**config.mk**
```make
export PLATFORM = asap7
export DESIGN_NAME = seq_chunk_adder
export DESIGN_NICKNAME = d
export VERILOG_FILES = /design/src/rtl/seq_adder_pkg.sv /design/src/rtl/chunk_rca.sv /design/src/rtl/seq_chunk_adder.sv
export SDC_FILE = /design/constraint.sdc
export NUM_CORES = 1
export LEC_CHECK = 0
export BUFFER_PORTS_ARGS = -buffer_cell BUFx2_ASAP7_75t_R
export CAP_MARGIN = 20
export CORE_MARGIN = 1.2
export CORE_UTILIZATION = 42
export CORNER = BC
export CTS_CLUSTER_SIZE = 30
export DETAILED_ROUTE_END_ITERATION = 8
export GPL_TIMING_DRIVEN = 0
export HOLD_SLACK_MARGIN = 2.0
export PLACE_DENSITY = 0.66
export SLEW_MARGIN = 20
export SYNTH_ARGS = -nofsm -noshare
export SYNTH_HDL_FRONTEND = slang
export SYNTH_SLANG_ARGS = --single-unit
```
**constraint.sdc**
```tcl
# times in ps, capacitances in fF
create_clock -name clock -period 700 [get_ports clock]
set_input_delay 35 -clock clock [delete_from_list [all_inputs] [get_ports clock]]
set_output_delay 35 -clock clock [all_outputs]
set_load 2 [all_outputs]
```
**src/rtl/seq_adder_pkg.sv**
```systemverilog
// rtl/seq_adder_pkg.sv - shared FSM encoding, defaults and helpers for the chunked adder
package seq_adder_pkg;

    localparam int DEF_WIDTH = 32;
    localparam int DEF_CHUNK = 8;

    typedef enum logic [1:0] {
        ST_IDLE = 2'd0,
        ST_RUN  = 2'd1,
        ST_DONE = 2'd2
    } state_t;

    // Chunk index width: enough bits to count NCHUNK chunks, never zero.
    function automatic int idx_width(input int nchunk);
        int w;
        w = $clog2(nchunk);
        return (w < 1) ? 1 : w;
    endfunction

endpackage

```
**src/rtl/chunk_rca.sv**
```systemverilog
// rtl/chunk_rca.sv - combinational ripple-carry adder for one chunk
module chunk_rca #(
    parameter int W = 8
) (
    input  logic [W-1:0] a,
    input  logic [W-1:0] b,
    input  logic         cin,
    output logic [W-1:0] sum,
    output logic         cout,
    output logic         cmsb
);

    logic carry_v;

    // Ripple the carry bit by bit; cmsb is the carry entering the top bit,
    // which the top level needs for two's-complement overflow.
    always_comb begin
        carry_v = cin;
        cmsb    = 1'b0;
        sum     = '0;
        for (int i = 0; i < W; i++) begin
            if (i == W - 1) begin
                cmsb = carry_v;
            end
            sum[i]  = a[i] ^ b[i] ^ carry_v;
            carry_v = (a[i] & b[i]) | (carry_v & (a[i] ^ b[i]));
        end
        cout = carry_v;
    end

endmodule

```
**src/rtl/seq_chunk_adder.sv**
```systemverilog
// rtl/seq_chunk_adder.sv - multi-cycle adder/subtractor processing CHUNK bits per clock
module seq_chunk_adder
    import seq_adder_pkg::*;
#(
    parameter int WIDTH = DEF_WIDTH,
    parameter int CHUNK = DEF_CHUNK
) (
    input  logic             clock,
    input  logic             reset,
    input  logic             start,
    input  logic             sub,
    input  logic [WIDTH-1:0] a,
    input  logic [WIDTH-1:0] b,
    input  logic             cin,
    output logic             busy,
    output logic             done,
    output logic [WIDTH-1:0] sum,
    output logic             cout,
    output logic             ovf
);

    localparam int SAFE_CHUNK = (CHUNK < 1) ? 1 : CHUNK;
    localparam int NCHUNK     = WIDTH / SAFE_CHUNK;
    localparam int IW         = idx_width(NCHUNK);

    generate
        if ((CHUNK < 1) || (WIDTH < 2) || ((WIDTH % SAFE_CHUNK) != 0)) begin : g_bad_params
            $error("seq_chunk_adder: WIDTH must be >= 2 and a multiple of CHUNK >= 1");
        end
    endgenerate

    state_t state, state_next;

    // Latched operands shift right one chunk per RUN cycle so the active
    // chunk is always in the low CHUNK bits.
    logic [WIDTH-1:0] op_a;
    logic [WIDTH-1:0] op_b;
    logic             carry;
    logic [IW-1:0]    idx;

    logic             accept;
    logic             last;

    logic [CHUNK-1:0] c_sum;
    logic             c_out;
    logic             c_msb;

    // Result chunks enter at the top and move down, so after NCHUNK cycles
    // chunk idx sits at sum[idx*CHUNK +: CHUNK].
    logic [WIDTH+CHUNK-1:0] sum_cat;
    logic [WIDTH-1:0]       sum_next;

    assign accept   = start && (state != ST_RUN);
    assign last     = (state == ST_RUN) && (idx == IW'(NCHUNK - 1));
    assign sum_cat  = {c_sum, sum};
    assign sum_next = sum_cat[WIDTH+CHUNK-1:CHUNK];

    chunk_rca #(
        .W(CHUNK)
    ) u_rca (
        .a   (op_a[CHUNK-1:0]),
        .b   (op_b[CHUNK-1:0]),
        .cin (carry),
        .sum (c_sum),
        .cout(c_out),
        .cmsb(c_msb)
    );

    // State register.
    always_ff @(posedge clock or posedge reset) begin
        if (reset) begin
            state <= ST_IDLE;
        end else begin
            state <= state_next;
        end
    end

    // Next-state logic: start is only honoured outside RUN.
    always_comb begin
        state_next = state;
        case (state)
            ST_IDLE: state_next = start ? ST_RUN : ST_IDLE;
            ST_RUN:  state_next = last ? ST_DONE : ST_RUN;
            ST_DONE: state_next = start ? ST_RUN : ST_IDLE;
            default: state_next = ST_IDLE;
        endcase
    end

    // Status outputs decoded straight from the state.
    always_comb begin
        busy = (state == ST_RUN);
        done = (state == ST_DONE);
    end

    // Datapath: latch on accept, add one chunk per RUN cycle, flags on the last chunk.
    always_ff @(posedge clock or posedge reset) begin
        if (reset) begin
            op_a  <= '0;
            op_b  <= '0;
            carry <= 1'b0;
            idx   <= '0;
            sum   <= '0;
            cout  <= 1'b0;
            ovf   <= 1'b0;
        end else if (accept) begin
            op_a  <= a;
            op_b  <= sub ? ~b : b;
            carry <= sub ? 1'b1 : cin;
            idx   <= '0;
        end else if (state == ST_RUN) begin
            op_a  <= op_a >> CHUNK;
            op_b  <= op_b >> CHUNK;
            carry <= c_out;
            idx   <= idx + IW'(1);
            sum   <= sum_next;
            if (last) begin
                cout <= c_out;
                ovf  <= c_out ^ c_msb;
            end
        end
    end

endmodule

```
**asap7_excerpts/config.mk**
```make
# Some lines of asap7/config.mk
# The design's config.mk overrides what is set with ?=.
export DONT_USE_CELLS          = *x1p*_ASAP7* *xp*_ASAP7*
export DONT_USE_CELLS          += SDF* ICG*
export PLACE_DENSITY ?= 0.60
export MIN_ROUTING_LAYER       ?= M2
export MIN_CLK_ROUTING_LAYER   ?= M4
export MAX_ROUTING_LAYER       ?= M7
```
**asap7_excerpts/tech.lef**
```lef
# Some lines of asap7/lef/asap7_tech_1x_201209.lef
LAYER M1
  TYPE ROUTING ;
  DIRECTION VERTICAL ;
  PITCH 0.036 ;
  WIDTH 0.018 ;
END M1
LAYER M2
  TYPE ROUTING ;
  DIRECTION HORIZONTAL ;
  WIDTH 0.018 ;
  PITCH 0.045 0.036 ;
END M2
LAYER M3
  TYPE ROUTING ;
  DIRECTION VERTICAL ;
  PITCH 0.036 ;
  WIDTH 0.018 ;
END M3
LAYER M4
  TYPE ROUTING ;
  DIRECTION HORIZONTAL ;
  PITCH 0.048 ;
  WIDTH 0.024 ;
END M4
LAYER M5
  TYPE ROUTING ;
  DIRECTION VERTICAL ;
  PITCH 0.048 ;
  WIDTH 0.024 ;
END M5
LAYER M6
  TYPE ROUTING ;
  DIRECTION HORIZONTAL ;
  PITCH 0.064 ;
  WIDTH 0.032 ;
END M6
LAYER M7
  TYPE ROUTING ;
  DIRECTION VERTICAL ;
  PITCH 0.064 ;
  WIDTH 0.032 ;
  TYPE ROUTING ;
  DIRECTION VERTICAL ;
END M7
# Some lines of asap7/lef/asap7sc7p5t_28_R_1x_220121a.lef
SITE asap7sc7p5t
  CLASS CORE ;
  SIZE 0.054 BY 0.270 ;
END asap7sc7p5t
```
**asap7_excerpts/setRC.tcl**
```tcl
# Some lines of asap7/setRC.tcl
# Resistance in kohm and capacitance in fF, per um of wire. Final timing uses extracted values instead.
set_layer_rc -layer M2 -resistance 4.62311E-02 -capacitance 1.84542E-01
set_layer_rc -layer M3 -resistance 3.63251E-02 -capacitance 1.53955E-01
set_layer_rc -layer M4 -resistance 2.03083E-02 -capacitance 1.89434E-01
set_layer_rc -layer M5 -resistance 1.93005E-02 -capacitance 1.71593E-01
set_layer_rc -layer M6 -resistance 1.18619E-02 -capacitance 1.76146E-01
set_layer_rc -layer M7 -resistance 1.25311E-02 -capacitance 1.47030E-01
set_wire_rc -signal -resistance 3.23151E-02 -capacitance 1.73323E-01
set_wire_rc -clock -resistance 5.13971E-02 -capacitance 1.44549E-01
```
**asap7_excerpts/cells.lib**
```liberty
/* An excerpt, not the whole library; the values are those that the flow read. Cells: for some kinds
   of gate, the type with the most instances after synthesis of the first run. It also covers part
   of the worst setup path after layout of the first run. Delay tables are given for some arcs of
   that path. The other tables are samples, cut to their first index points. All files have the
   units and conditions of the first. Everything else is left out. */
/* asap7/lib/NLDM/asap7sc7p5t_INVBUF_RVT_FF_nldm_220122.lib.gz */
library (asap7sc7p5t_INVBUF_RVT_FF_nldm_211120) {
  delay_model : table_lookup;
  capacitive_load_unit (1,ff);
  leakage_power_unit : "1pW";
  time_unit : "1ps";
  voltage_unit : "1V";
  nom_temperature : 0;
  nom_voltage : 0.77;
  operating_conditions (PVT_0P77V_0C) {
    process : 1;
    temperature : 0;
    voltage : 0.77;
  }
  lu_table_template (delay_template_7x7_x1) {
    variable_1 : input_net_transition;
    variable_2 : total_output_net_capacitance;
  }
  cell (INVx1_ASAP7_75t_R) {
    area : 0.04374;
    leakage_power () {
      value : 32.6162;
    }
    pin (Y) {
      direction : output;
      function : "!A";
      timing () {
        related_pin : "A";
        timing_sense : negative_unate;
        timing_type : combinational;
        cell_fall (delay_template_7x7_x1) {
          index_1 ("5, 10, 20, 40, 80, 160, 320");
          index_2 ("0.72, 1.44, 2.88, 5.76, 11.52, 23.04, 46.08");
          values ( \
            "4.69356, 6.37879, 9.72935, 16.3992, 29.7051, 56.2699, 109.458", \
            "5.91043, 7.93671, 11.3697, 17.9746, 31.2557, 57.8164, 110.967", \
            "7.4414, 10.1602, 14.3589, 21.2492, 34.4354, 61.0358, 114.182", \
            "9.35102, 13.0167, 18.6943, 27.2499, 40.9069, 67.4718, 120.526", \
            "11.6061, 16.525, 24.021, 35.6269, 53.035, 80.1167, 133.667", \
            "14.0438, 20.6049, 30.6629, 45.8437, 69.4384, 104.651, 159.314", \
            "15.9662, 24.7547, 38.2493, 58.9832, 90.5531, 137.12, 207.424" \
          );
        }
      }
    }
    pin (A) {
      direction : input;
      capacitance : 0.683716;
      rise_capacitance : 0.683678;
      fall_capacitance : 0.683716;
    }
  }
}
/* asap7/lib/NLDM/asap7sc7p5t_OA_RVT_FF_nldm_211120.lib.gz */
library (asap7sc7p5t_OA_RVT_FF_nldm_211120) {
  cell (OA21x2_ASAP7_75t_R) {
    area : 0.10206;
    leakage_power () {
      value : 118.393;
    }
    pin (Y) {
      direction : output;
      function : "(A1 * B) + (A2 * B)";
    }
    pin (A1) {
      direction : input;
      capacitance : 0.618357;
      rise_capacitance : 0.61012;
      fall_capacitance : 0.618357;
    }
    pin (A2) {
      direction : input;
      capacitance : 0.64849;
      rise_capacitance : 0.64849;
      fall_capacitance : 0.648421;
    }
    pin (B) {
      direction : input;
      capacitance : 0.636321;
      rise_capacitance : 0.636321;
      fall_capacitance : 0.629252;
    }
  }
}
/* asap7/lib/NLDM/asap7sc7p5t_SIMPLE_RVT_FF_nldm_211120.lib.gz */
library (asap7sc7p5t_SIMPLE_RVT_FF_nldm_250407) {
  cell (XNOR2x2_ASAP7_75t_R) {
    area : 0.16038;
    cell_leakage_power : 154.365;
    leakage_power () {
      value : 154.365;
    }
    pin (Y) {
      direction : output;
      function : "(A * B) + (!A * !B)";
    }
    pin (A) {
      direction : input;
      capacitance : 1.08224;
      rise_capacitance : 1.07583;
      fall_capacitance : 1.08224;
    }
    pin (B) {
      direction : input;
      capacitance : 1.01434;
      rise_capacitance : 1.01434;
      fall_capacitance : 0.918217;
    }
  }
}
/* asap7/lib/NLDM/asap7sc7p5t_SEQ_RVT_FF_nldm_220123.lib */
library (asap7sc7p5t_SEQ_RVT_FF_nldm_220123) {
  lu_table_template (delay_template_7x7) {
    variable_1 : input_net_transition;
    variable_2 : total_output_net_capacitance;
  }
  power_lut_template (passive_power_template_7x1) {
    variable_1 : input_transition_time;
  }
  cell (DFFASRHQNx1_ASAP7_75t_R) {
    area : 0.37908;
    leakage_power () {
      value : 190.671;
    }
    pin (QN) {
      direction : output;
      function : "IQN";
      timing () {
        related_pin : "CLK";
        timing_sense : non_unate;
        timing_type : rising_edge;
        cell_rise (delay_template_7x7) {
          index_1 ("5, 10, 20, 40, 80, 160, 320");
          index_2 ("0.72, 1.44, 2.88, 5.76, 11.52, 23.04, 46.08");
          values ( \
            "36.9439, 40.4758, 46.3054, 55.9834, 72.4464, 103.23, 163.707", \
            "38.459, 42.001, 47.8334, 57.5094, 74.0094, 104.727, 165.441", \
            "41.1668, 44.7092, 50.5411, 60.2201, 76.7139, 107.432, 168.159", \
            "45.1073, 48.6359, 54.4694, 64.1477, 80.6348, 111.372, 172.001", \
            "50.24, 53.786, 59.6159, 69.2883, 85.7843, 116.456, 177.253", \
            "56.9003, 60.432, 66.263, 75.9417, 92.3965, 123.158, 183.723", \
            "64.9872, 68.507, 74.3301, 83.9773, 100.474, 131.281, 191.669" \
          );
        }
      }
    }
    pin (CLK) {
      direction : input;
      capacitance : 0.503152;
      rise_capacitance : 0.503152;
      fall_capacitance : 0.502958;
      internal_power () {
        when : "(!D * !RESETN * !SETN * !QN)";
        rise_power (passive_power_template_7x1) {
          index_1 ("5, 10");
          values ( \
            "0.3345, 0.32966" \
          );
        }
      }
    }
    pin (D) {
      direction : input;
      capacitance : 0.623429;
      rise_capacitance : 0.623429;
      fall_capacitance : 0.620511;
    }
    pin (RESETN) {
      direction : input;
      capacitance : 0.802909;
      rise_capacitance : 0.802909;
      fall_capacitance : 0.800303;
    }
    pin (SETN) {
      direction : input;
      capacitance : 1.16446;
      rise_capacitance : 1.16211;
      fall_capacitance : 1.16446;
    }
    ff (IQN,IQNN) {
      clear : "!SETN";
      clocked_on : "CLK";
      next_state : "!D";
      preset : "!RESETN";
    }
  }
}
```
[Word-level counts from Yosys, hierarchy flattened]
Cells that the tools add are included.
Word-level totals
  register bits after elaboration: 103
  bits in latches: 0
  memory bits (writable): 0
  ROM bits: 0
  bits of input ports: 69
  output and inout bits: 36
  word-level logic and storage cells: 76
  memories: 0
Operators by class
  add/subtract/negate cells: 1
  multipliers: 0
  divide/modulo/power cells: 0
  order comparisons: 0
  equality and inequality tests: 4
  shifts and indexed selects: 0
  multiplexer cells: 13
  bitwise operators: 43
  reduce and logical (&&, ||, !) cells: 7
Operators by type and width (count)
  $mux 32: 5
  $not 32->32: 1
  $xor 1x1->1: 17
  $and 1x1->1: 16
  $or 1x1->1: 8
  $mux 2: 3
  $eq 2x2->1 const B: 2
  $mux 1: 4
  $pmux 2 s2: 1
  $reduce_and 3->1: 1
  $add 2x1->2 const B: 1
  $eq 2x1->1 const B: 1
  $logic_and 1x1->1: 2
  $logic_not 2->1: 1
  $ne 2x1->1 const B: 1
  $reduce_and 2->1: 1
  $reduce_bool 2->1: 1
  $reduce_or 2->1: 1
  $not 1->1: 1

[Logic depth before layout (Yosys ltp)]
Gate-level depths: netlist of the first run.
  word-level depth: 19
  gate-level depth with buffers: 19
  mapped depth without buffers: 19

[Cells and area by module]
A second synthesis of the first run with hierarchy kept.
Unflattened totals
  cell total of the unflattened synthesis: 549
  area total of the unflattened synthesis: 84.010 µm²
By module, submodules not included
  seq_chunk_adder: times used 1, cells each 525, area an instance 81.211 µm², seq. area each 39.045 µm²
  chunk_rca: times used 1, cells each 24, area an instance 2.799 µm², seq. area each 0.000 µm²

[Worst setup path after synthesis of the first run]
OpenSTA, ideal clock, no wires.
  kind: register to register
  from: register op_a[0]
  to: register ovf
  library setup time: 14.7 ps
  data arrival time: 331.7 ps
  required time: 685.3 ps
  setup slack: 353.7 ps
  cell stages (with the launch flop): 20
  path buffers: 0
  clock period less this slack: 346.3 ps
  cells stage by stage: DFFASRHQNx1 -> INVx1 -> FAx1 -> INVx1 -> FAx1 -> INVx1 -> FAx1 -> INVx1 -> FAx1 -> INVx1 -> FAx1 -> INVx1 -> FAx1 -> INVx1 -> FAx1 -> INVx1 -> FAx1 -> XOR2x2 -> OR4x1 -> OA21x2
On the way
  longest elaborated chain between the ends: 18
  elaborated cells between the ends (all ways): 19
  those cells by class: 19 x bitwise
Ends and longest elaborated chain
  from (decl): RTL line seq_chunk_adder.sv:36  | logic [WIDTH-1:0] op_a;
  from (signal assigned): RTL line seq_chunk_adder.sv:111  | op_a <= op_a >> CHUNK;
  $xor 1x1->1: RTL line chunk_rca.sv:26  | carry_v = (a[i] & b[i]) | (carry_v & (a[i] ^ b[i]));
  $and 1x1->1: RTL line chunk_rca.sv:26
  $or 1x1->1 *: RTL line chunk_rca.sv:26
  $and 1x1->1 *: RTL line chunk_rca.sv:26
  $or 1x1->1 *: RTL line chunk_rca.sv:26
  $and 1x1->1 *: RTL line chunk_rca.sv:26
  $or 1x1->1 *: RTL line chunk_rca.sv:26
  $and 1x1->1 *: RTL line chunk_rca.sv:26
  [2 not listed]
  $or 1x1->1 *: RTL line chunk_rca.sv:26
  $and 1x1->1 *: RTL line chunk_rca.sv:26
  $or 1x1->1 *: RTL line chunk_rca.sv:26
  $and 1x1->1 *: RTL line chunk_rca.sv:26
  $or 1x1->1 *: RTL line chunk_rca.sv:26
  $and 1x1->1: RTL line chunk_rca.sv:26
  $or 1x1->1: RTL line chunk_rca.sv:26
  $xor 1x1->1 *: RTL line seq_chunk_adder.sv:118  | ovf <= c_out ^ c_msb;
  to (signal assigned): RTL line seq_chunk_adder.sv:118
  to (decl): RTL line seq_chunk_adder.sv:19  | output logic ovf
Mark *: on every way between the ends. The rest lies on a longest branch, timed or not.
A chain may end at the register's enable or synchronous reset.

[Final worst setup path of the first run]
Same ends and word-level chain as after synthesis.

[Cells and area after synthesis of the first run, for the excerpt's cell types]
Cells by type
  DFFASRHQNx1: count 103, area 39.045 µm²
  INVx1: count 93, area 4.068 µm²
  OA21x2: count 50, area 5.103 µm²
  XNOR2x2: count 27, area 4.330 µm²
  other types (31): count 275, area 31.041 µm²
  total: count 548, area 83.587 µm²

[Worst setup path after layout of the first run, arc by arc]
Extracted parasitics: loads include the wires, and delays are computed at the effective capacitance, not at the whole load.
Start of the path
  kind: register to register
  clock arrival at the launching flip-flop: 49.6 ps
Arc by arc
  DFFASRHQNx1: pins CLK to QN, edges rise to rise, wire delay to the input 0.0 ps, input slew 22.2 ps, fanout 2, load capacitance 2.03 fF, cell delay 47.5 ps, output arrival 97.1 ps
  INVx1: pins A to Y, edges rise to fall, wire delay to the input 0.1 ps, input slew 22.3 ps, fanout 1, load capacitance 2.18 fF, cell delay 12.6 ps, output arrival 109.8 ps
  FAx1: pins A to CON, edges fall to rise, wire delay to the input 0.2 ps, input slew 16.3 ps, fanout 1, load capacitance 0.78 fF, cell delay 17.3 ps, output arrival 127.3 ps
  INVx1: pins A to Y, edges rise to fall, wire delay to the input 0.1 ps, input slew 26.3 ps, fanout 1, load capacitance 1.73 fF, cell delay 11.9 ps, output arrival 139.3 ps
  FAx1: pins CI to CON, edges fall to rise, wire delay to the input 0.2 ps, input slew 15.0 ps, fanout 1, load capacitance 0.74 fF, cell delay 16.6 ps, output arrival 156.0 ps
  INVx1: pins A to Y, edges rise to fall, wire delay to the input 0.0 ps, input slew 26.0 ps, fanout 1, load capacitance 1.71 fF, cell delay 11.8 ps, output arrival 167.9 ps
  FAx1: pins CI to CON, edges fall to rise, wire delay to the input 0.1 ps, input slew 14.8 ps, fanout 1, load capacitance 0.80 fF, cell delay 16.8 ps, output arrival 184.8 ps
  INVx1: pins A to Y, edges rise to fall, wire delay to the input 0.1 ps, input slew 26.4 ps, fanout 1, load capacitance 1.73 fF, cell delay 12.0 ps, output arrival 196.8 ps
  FAx1: pins CI to CON, edges fall to rise, wire delay to the input 0.1 ps, input slew 15.0 ps, fanout 1, load capacitance 0.77 fF, cell delay 16.7 ps, output arrival 213.7 ps
  INVx1: pins A to Y, edges rise to fall, wire delay to the input 0.0 ps, input slew 26.3 ps, fanout 1, load capacitance 1.71 fF, cell delay 11.9 ps, output arrival 225.6 ps
  FAx1: pins CI to CON, edges fall to rise, wire delay to the input 0.1 ps, input slew 14.8 ps, fanout 1, load capacitance 0.72 fF, cell delay 16.4 ps, output arrival 242.1 ps
  INVx1: pins A to Y, edges rise to fall, wire delay to the input 0.0 ps, input slew 25.8 ps, fanout 1, load capacitance 1.69 fF, cell delay 11.7 ps, output arrival 253.8 ps
  FAx1: pins CI to CON, edges fall to rise, wire delay to the input 0.1 ps, input slew 14.7 ps, fanout 1, load capacitance 0.80 fF, cell delay 16.8 ps, output arrival 270.7 ps
  INVx1: pins A to Y, edges rise to fall, wire delay to the input 0.0 ps, input slew 26.4 ps, fanout 1, load capacitance 1.94 fF, cell delay 12.6 ps, output arrival 283.4 ps
  FAx1: pins CI to CON, edges fall to rise, wire delay to the input 0.2 ps, input slew 16.2 ps, fanout 2, load capacitance 1.88 fF, cell delay 23.0 ps, output arrival 306.5 ps
  INVx1: pins A to Y, edges rise to fall, wire delay to the input 0.1 ps, input slew 36.7 ps, fanout 1, load capacitance 1.71 fF, cell delay 13.5 ps, output arrival 320.2 ps
  FAx1: pins CI to CON, edges fall to rise, wire delay to the input 0.0 ps, input slew 17.0 ps, fanout 2, load capacitance 1.85 fF, cell delay 23.1 ps, output arrival 343.3 ps
  XOR2x2: pins B to Y, edges rise to rise, wire delay to the input 0.1 ps, input slew 36.6 ps, fanout 1, load capacitance 0.74 fF, cell delay 30.7 ps, output arrival 374.2 ps
  OR4x1: pins D to Y, edges rise to rise, wire delay to the input 0.1 ps, input slew 7.3 ps, fanout 1, load capacitance 1.15 fF, cell delay 13.1 ps, output arrival 387.4 ps
  OA21x2: pins B to Y, edges rise to rise, wire delay to the input 0.2 ps, input slew 9.8 ps, fanout 1, load capacitance 0.68 fF, cell delay 15.7 ps, output arrival 403.3 ps
End of the path
  data arrival time: 403.3 ps
  required time: 736.2 ps
  setup slack: 332.8 ps

==> impl_metrics.ini, run 1 <==
[die]
pin_count = 105
start_util = 0.432
coreArea_um2 = 193
dieArea_um2 = 272
rows = 51
die_w_um = 16.5
die_h_um = 16.5

[clock_tree]
numCtsBuffers = 9
path_clk_slew_ps = 23
root_buffer = BUFx4
htreeDepth = 3
cts.repair.resized = 0
cts_tree = built
cts.sinks = 103
clock_latency_ps = 50
cts.path.max_buffers = 2

[worst_setup_path]
worstPathArrival_ps = 403
rr_endpoint = ovf
regToRegStartpoint = op_a[0]
startpoint_type = flip-flop
end_kind = flip-flop
crit_required_ps = 736
critical_path.max_fanout = 2
ff2ff_path_depth = 19
path_class = reg -> reg
r2r_slack_ps = 333

[routing]
wl_m3_um = 822
first_pass_iters = 4
dr_wl_m4_um = 194
viasPerCell = 6.61
drt_iter0_drc = 183
routedLengthm2_um = 618
wl_per_cell_um = 1.94
dr_total_vias = 5825
drc = 0
ant_nets = 0
drt_wl_total_um = 1710

[cells_and_area]
drive_gt1_frac = 0.386
n_antenna_cell = 0
final_cells = 881
syn2layout_area_growth_pct = 21.5
nets = 851

[power]
p_per_area_nw_per_um2 = 12200
p_leak_nw = 48.9
peakVddDrop_uv = 2970

[sta]
period_share = 0.525
hold_viol = 0
tns_ps = 0
skew_ps = 3.61
tightestPinTransition_ps = 77.5
clock.fmax_mhz = 2720
finalSetupViolCount = 0
fin_crit_ps = 367
drv_slew = 0
grt_setup_unrepaired = no
slew_headroom = 0.758

[synthesis]
synth-main-ff-cell = DFFASRHQNx1
synth_common_cells = DFFASRHQNx1, INVx1, OA21x2, XNOR2x2, OR3x1
synth_cell_type_count = 35
synth_warnings = 1
synth_cells = 548
yosysTopAreaCellShare = 0.467
async_reset_ff_frac = 1.00
syn_avg_cell_area_um2 = 0.153
yosysMostFrequentCell = DFFASRHQNx1
netlist_area_um2 = 83.6
ys_top_cells_by_area = DFFASRHQNx1, OA21x2, XNOR2x2, INVx1, AO221x1
yosysTopAreaCell = DFFASRHQNx1
synth-seq-area-share = 0.467
ys_seq_elements = 103

[global_routing]
grt_max_degree = 39
grtUsageTotal = 0.0783
grt_pass1_vias = 5525
grt_overflow = 0
grt_pass1_wl_um = 2710

[job]
drv_cap = 0

[place]
io_buffers = 102
place_inst = 856
place.detailed.hpwl_um = 1340
place_congestion = 0.553

[status]
status = completed

[min_path]
worstHoldPathType = in -> async
## what timing repair did
item	4_1_cts	5_1_grt
hold buffers	9	0
endpoints found under the hold margin	35	0
setup buffers	0	0
## flip-flops by register name, indices dropped and copies added (netlist names)
signal  flops
sum        32
op_b       32
carry       1
cout        1
ovf         1
state       2
idx         2
op_a       32
## worst max-delay path: stages (launching register included)
cell and delay [ps]:
DFFASRHQNx1 47, INVx1 13, FAx1 17, INVx1 12
FAx1 17, INVx1 12, FAx1 17, INVx1 12
FAx1 17, INVx1 12, FAx1 16, INVx1 12
FAx1 17, INVx1 13, FAx1 23, INVx1 14
FAx1 23, XOR2x2 31, OR4x1 13, OA21x2 16
## metrics by stage
stage	area [µm²]	worst slack (ps)	hold slack [ps]	total power (W)	utilization
floorplan	88.0	354	36.3	0.00101	-
global placement	98.5	338	37.6	0.00112	0.509
detailed placement	99.1	337	37.7	0.00112	0.513
CTS	102	331	6.26	0.00125	0.525
global route	102	317	3.07	0.00129	0.525
finish	102	333	4.90	0.00124	0.525
## cells in the final DEF, fill, tap and decap left out, types with 7 or more instances in the layout
cell           n
OR3x1         26
INVx1         92
NOR2x1        24
AO22x1        18
BUFx2        135
BUFx3         12
DFFASRHQNx1  103
XNOR2x2       27
AND2x2        18
AOI21x1        8
OA211x2       18
FAx1           8
AOI22x1        8
BUFx6f         7
AO32x1         8
NAND2x1       23
OA21x2        50
TIEHIx1      103
AND3x1         8
OAI22x1       17
AO221x1       24
BUFx4          9
## cell type report
| cell class | count | area, µm² |
|---|---|---|
| Fill cell | 998 | 91.8 |
| Multi-Input combinational cell | 299 | 35.1 |
| Tap cell | 102 | 2.97 |
| Tie cell | 103 | 4.51 |
| Clock buffer | 12 | 1.40 |
| Buffer | 48 | 5.03 |
| Inverter | 97 | 4.42 |
| Timing Repair Buffer | 113 | 8.73 |
| Sequential cell | 103 | 39.0 |
| Clock inverter | 4 | 0.335 |
## per-layer routing
layer | up-vias | GRT usage | part of all wire
M7 | - | 0 | 0
M6 | 0 | 0 | 0
M2 | 3239 | 0.171 | 0.36
M4 | 59 | 0.0258 | 0.11
M1 | 2150 | - | -
M5 | 0 | 0.0273 | 0.044
M3 | 377 | 0.159 | 0.48
## power by group
| part | switching [W] | internal (W) | leakage (nW) |
|---|---|---|---|
| logic | 0.000331 | 0.000340 | 35.5 |
| registers | 0.0000640 | 0.000379 | 12.1 |
| clock network | 0.0000751 | 0.0000524 | 1.35 |
| total | 0.000470 | 0.000772 | 48.9 |
## how the worst max path moves through the flow
stage                        from   to  cells after the start
after floorplan           op_a[0]  ovf                     19
after global routing      op_a[0]  ovf                     19
after CTS                 op_a[0]  ovf                     19
after detailed placement  op_a[0]  ovf                     19
after global placement    op_a[0]  ovf                     19
final                     op_a[0]  ovf                     19
## kinds of logic (layout without fill, tap and decap cells)
logic type / Yosys count / count (layout) / synth area share
compound gates: 152 / 152 / 0.223
other cells: 1 / 103 / 0.000523
flops: 103 / 103 / 0.467
buf+inv: 145 / 274 / 0.113
fa+ha+maj: 8 / 8 / 0.0195
xor+xnor: 33 / 33 / 0.0640
simple gates: 106 / 106 / 0.113
Power figures use the tool's default switching activity.
==> run 2, diff against run 1 <==
Settings changed: PLACE_DENSITY 0.66 to 0.68.
Clock period 700 ps to 320 ps, I/O delays scaled along.
==> run 2 against run 1 <==
Net effect: the flow now finishes with violations (negative setup slack); worst hold slack got worse by 0.24 ps; power rose by 120%; largest power group unchanged; critical endpoint unchanged; combinational power increased by 130%; die area is the same; flip-flop and latch count did not move; final cell count rose by 12%.
==> impl_metrics.ini, run 2 (synthesis gave the netlist of run 1 again) <==
[sta]
hold_viol = 0
slew_headroom = 0.765
grt_setup_unrepaired = yes
fin_crit_ps = 360
finalSetupViolCount = 4
fin_ws_ps = -39.6
tns_ps = -104
skew_ps = 4.52
drv_slew = 0
clock.fmax_mhz = 2780
period_share = 1.12
tightestPinTransition_ps = 75.2

[die]
die_w_um = 16.5
pin_count = 105
start_util = 0.432
dieArea_um2 = 272
rows = 51
die_h_um = 16.5
coreArea_um2 = 193

[routing]
drt_iter0_drc = 121
wl_per_cell_um = 1.78
drt_wl_total_um = 1770
ant_nets = 0
first_pass_iters = 5
dr_total_vias = 6216
viasPerCell = 6.28
drc = 0

[power]
p_per_area_nw_per_um2 = 25300
power_switching_w = 0.00106
switching_share = 0.381
comb_power_share = 0.550
p_int_w = 0.00172
p_leak_nw = 53.8
power_frac_clock = 0.102
seqPwrFrac = 0.349
peakVddDrop_uv = 6610

[place]
pre_cts_ws_ps = -43.6
io_buffers = 102
place.detailed.hpwl_um = 1340
place_congestion = 0.545

[worst_setup_path]
end_kind = flip-flop
critical_path.max_fanout = 2
regToRegStartpoint = op_a[0]
crit_family = adder cells
crit_chain = INVx1 > FAx1 > INVx1 > FAx1 > INVx1 > FAx1 > INVx1 > FAx1 > INVx1 > FAx1 > INVx1 > FAx1 > INVx1 > FAx1 > INVx1 > FAx1 > XOR2x2 > OR4x1 > OA21x2
ff2ff_path_depth = 19
path_class = reg -> reg
startpoint_type = flip-flop
max_stage_delay_ps = 45
crit_required_ps = 358
rr_endpoint = ovf
crit_buf_inv = 8
r2r_slack_ps = -40
critical_path.slowest_cell = DFFASRHQNx1
worstPathArrival_ps = 397

[min_path]
worstHoldPathType = in -> reg
hp-start = a[26]
worstHoldEndpoint = op_a[26]
holdPathStages = 4

[clock_tree]
path_clk_slew_ps = 24
cts.sinks = 103
numCtsBuffers = 9
clock_latency_ps = 52
htreeDepth = 3
root_buffer = BUFx4
cts.path.max_buffers = 2
cts_tree = built

[global_routing]
grtUsagem4 = 0.0306
grt_pass1_wl_um = 2820
grt_pass1_vias = 5950
grtUsageTotal = 0.0807
grt_overflow = 0
gr-usage-m3 = 0.174
grt_max_degree = 39
top_usage_layer = M3
use_m2 = 0.172

[status]
violations = negative setup slack
status = complete, but fails checks

[cells_and_area]
top_regs = op_a: 32 flops, op_b: 32 flops, sum: 32 flops
fin_util = 0.569
final_common_cell = BUFx2
nets = 960
drive_gt1_frac = 0.463
final_cell_mix = BUFx2, DFFASRHQNx1, TIEHIx1
n_antenna_cell = 0
syn2layout_area_growth_pct = 31.6

[job]
drv_cap = 0
[run 2: changes by cell type in the layout (fill, tap and decap cells not counted)]
cell,delta
BUFx8,-1
INVx3,-1
BUFx3,+4
CKINVDCx6p67,+1
INVx2,+1
CKINVDCx5p33,+1
INVx4,+1
BUFx2,+104
INVx1,-1
[run 2: worst min-delay path, delay by kind of cell]
kind	cells	cell delay [ps]
buffers and inverters	3	34
AOI/OAI and AO/OA	1	21
[run 2: power groups by stage]
stage	Sequential, W	Combinational, W	Clock (W)
after floorplan	0.000975	0.00124	0
after global placement	0.000990	0.00145	0
after detailed placement	0.000987	0.00147	0
after CTS	0.000970	0.00153	0.000284
after global routing	0.000983	0.00160	0.000298
final	0.000969	0.00153	0.000283
[run 2: how the worst max path moves through the flow]
| stage | from | endpoint | slack, ps | cells after the start |
|---|---|---|---|---|
| CTS | op_b[0] | ovf | -46 | 19 |
| floorplan | op_a[0] | ovf | -26 | 19 |
| global route | carry | ovf | -57 | 19 |
| detailed placement | op_a[0] | ovf | -44 | 19 |
| global placement | op_a[0] | ovf | -42 | 19 |
| finish | op_a[0] | ovf | -40 | 19 |
[run 2: layout make-up]
type / count / area (µm²)
fillers: 988 / 83.4
flip-flops and latches: 103 / 39.0
multi-input cells: 299 / 35.1
repair buffers: 222 / 16.7
plain buffers: 48 / 5.03
tie cells: 103 / 4.51
inverters: 97 / 4.43
well taps: 102 / 2.97
clock buffers: 10 / 1.15
clock inverters: 6 / 1.02
[run 2: metrics by stage]
step / power (W) / instance area [µm²] / std cells / hold slack, ps
finish: 0.00278 / 110 / 990 / 4.66
global route: 0.00289 / 110 / 990 / 2.02
CTS: 0.00279 / 109 / 980 / 3.52
detailed placement: 0.00245 / 99.1 / 856 / 33.3
global placement: 0.00244 / 98.5 / 854 / 37.6
floorplan: 0.00221 / 88.0 / 650 / 26.1
[run 2: timing repair]
action / in CTS / in global routing
hold buffers: 104 / 10
endpoints found under the setup margin: 4 / 5
gates resized for setup: 0 / 1
endpoints found under the hold margin: 85 / 10
pin swaps: 4 / 3
setup buffers: 4 / 0
[run 2: layer usage]
metal,routed length (µm),vias up
M1,-,2366
M2,613,3374
M3,895,423
M4,209,53
M5,47,0
M6,0,0
M7,0,-
==> run 3, diff against run 2 <==
Settings changed: CELL_PAD_IN_SITES_DETAIL_PLACEMENT set to 2, CELL_PAD_IN_SITES_GLOBAL_PLACEMENT set to 2, CORE_UTILIZATION 42 to 35, PLACE_DENSITY 0.68 to 0.8.
==> run 3 against run 2 <==
Net effect: sequential power is 0.5% higher; the run still ends with negative setup slack unresolved; count of clock-buffer cells in the layout stayed put; die area is 17% higher; core utilization is 9.9 points lower; final cell count is 0.20% lower; flip-flop and latch count stayed put; highest routed layer unchanged; combinational power hardly changed; final area is 0.54% lower; power is 1.2% higher.
==> impl_metrics.ini, run 3 (synthesis gave the netlist of run 1 again) <==
[cells_and_area]
drive_gt1_frac = 0.455
syn2layout_area_growth_pct = 30.9
num-fill-cells = 1493
final_cell_mix = BUFx2, DFFASRHQNx1, TIEHIx1
fin_area_um2 = 109
top_regs = op_a: 32 flops, op_b: 32 flops, sum: 32 flops
n_antenna_cell = 0
final_common_cell = BUFx2
nets = 948

[die]
coreArea_um2 = 233
rows = 56
pin_count = 105
start_util = 0.359
die_w_um = 17.9
dieArea_um2 = 319
die_h_um = 17.9

[place]
io_buffers = 102
dpl_cell_area_um2 = 99.4
pre_cts_ws_ps = -49.6
place_congestion = 0.542
place.detailed.hpwl_um = 1570

[worst_setup_path]
crit_start = op_a[0]
startpoint_type = flip-flop
critical_path.slowest_cell = DFFASRHQNx1
max_stage_delay_ps = 46
path_class = reg -> reg
worstPathArrival_ps = 402
crit_buf_inv = 8
regToRegStartpoint = op_a[0]
crit_required_ps = 358
end_kind = flip-flop
critical_path.max_fanout = 2
crit_family = adder cells
crit_chain = INVx1 > FAx1 > INVx1 > FAx1 > INVx1 > FAx1 > INVx1 > FAx1 > INVx1 > FAx1 > INVx1 > FAx1 > INVx1 > FAx1 > INVx1 > FAx1 > XOR2x2 > OR4x1 > OA21x2

[clock_tree]
htreeDepth = 3
root_buffer = BUFx4
path_clk_slew_ps = 27
cts_tree = built
cts.sinks = 103
cts.path.max_buffers = 2
numCtsBuffers = 9
clock_latency_ps = 52

[min_path]
worstHoldPathType = in -> reg
hp-start = b[27]

[sta]
slew_headroom = 0.619
hold_viol = 0
worst_hold_slack_ps = 3.45
skew_ps = 4.46
finalSetupViolCount = 4
tightestPinTransition_ps = 122
fin_crit_ps = 364
period_share = 1.14
grt_setup_unrepaired = yes
fin_ws_ps = -43.9
drv_slew = 0
clock.fmax_mhz = 2750

[global_routing]
grt_pass1_wl_um = 3480
grtUsageTotal = 0.0850
grt_overflow = 0
grt_pass1_vias = 6381
grt_max_degree = 48

[job]
drv_cap = 0

[routing]
first_pass_iters = 3
drc = 0
drt_wl_total_um = 2220
ant_nets = 0
wl_per_cell_um = 2.25
dr_total_vias = 6308
drt_iter0_drc = 142
viasPerCell = 6.38

[power]
peakVddDrop_uv = 6760
p_per_area_nw_per_um2 = 25700
p_leak_nw = 53.3

[status]
violations = negative setup slack
status = complete, but fails checks
run 3: cell types whose count changed in the layout (fill, tap and decap cells not counted), sizes merged:
cell  previous run  this run
BUF            280       268
run 3: area by class of cell:
class | instances | area [µm²] | share of cell area
buffer | 48 | 5.03 | 0.0460
clock buffer | 10 | 1.15 | 0.0105
clock inverter | 6 | 1.01 | 0.00920
inverter | 97 | 4.43 | 0.0405
multi-input combinational | 299 | 35.1 | 0.321
sequential | 103 | 39.0 | 0.357
tap | 112 | 3.27 | 0.0299
tie | 103 | 4.51 | 0.0412
timing repair buffer | 210 | 15.9 | 0.145
run 3: worst paths after layout:
kind,to,slack (ps),cells past startpoint
max reg2reg,ovf,-44,19
min in group asynchronous,sum[21],4,4
min reg2reg,op_b[8],35,1
max,ovf,-44,19
max in group asynchronous,op_a[27],214,6
min,op_b[27],3,4
run 3: tightest hold or removal path, delay by kind of cell:
family	cells	cell delay (ps)
buffers and inverters	1	10
and+or+nand+nor	1	4
AOI/OAI and AO/OA	1	24
xor gates and xnor gates	1	16
run 3: metal layers:
layer / vias up / routed length (µm) / GRT usage
M1: 2344 / - / -
M2: 3592 / 839 / 0.182
M3: 314 / 1160 / 0.187
M4: 58 / 146 / 0.0205
M5: 0 / 71 / 0.0230
M6: 0 / 0 / 0
M7: - / 0 / 0
run 3: repair_timing:
action / CTS / global route
pin swaps: 4 / 3
endpoints found under the setup margin: 4 / 5
gates resized for setup: 0 / 1
endpoints found under the hold margin: 104 / 0
setup buffers: 4 / 0
hold buffers: 102 / 0
run 3: stage by stage:
stage | total power, W | utilization | TNS [ps] | instances
after floorplan | 0.00221 | - | -42.0 | 650
after global placement | 0.00245 | 0.424 | -122 | 864
after global routing | 0.00292 | 0.470 | -206 | 988
after detailed placement | 0.00248 | 0.427 | -137 | 866
after CTS | 0.00282 | 0.470 | -157 | 988
final | 0.00281 | 0.470 | -128 | 988
run 3: where the power goes:
group	internal (W)	switching, W
Sequential	0.000830	0.000144
Combinational	0.000786	0.000765
Clock	0.000104	0.000184
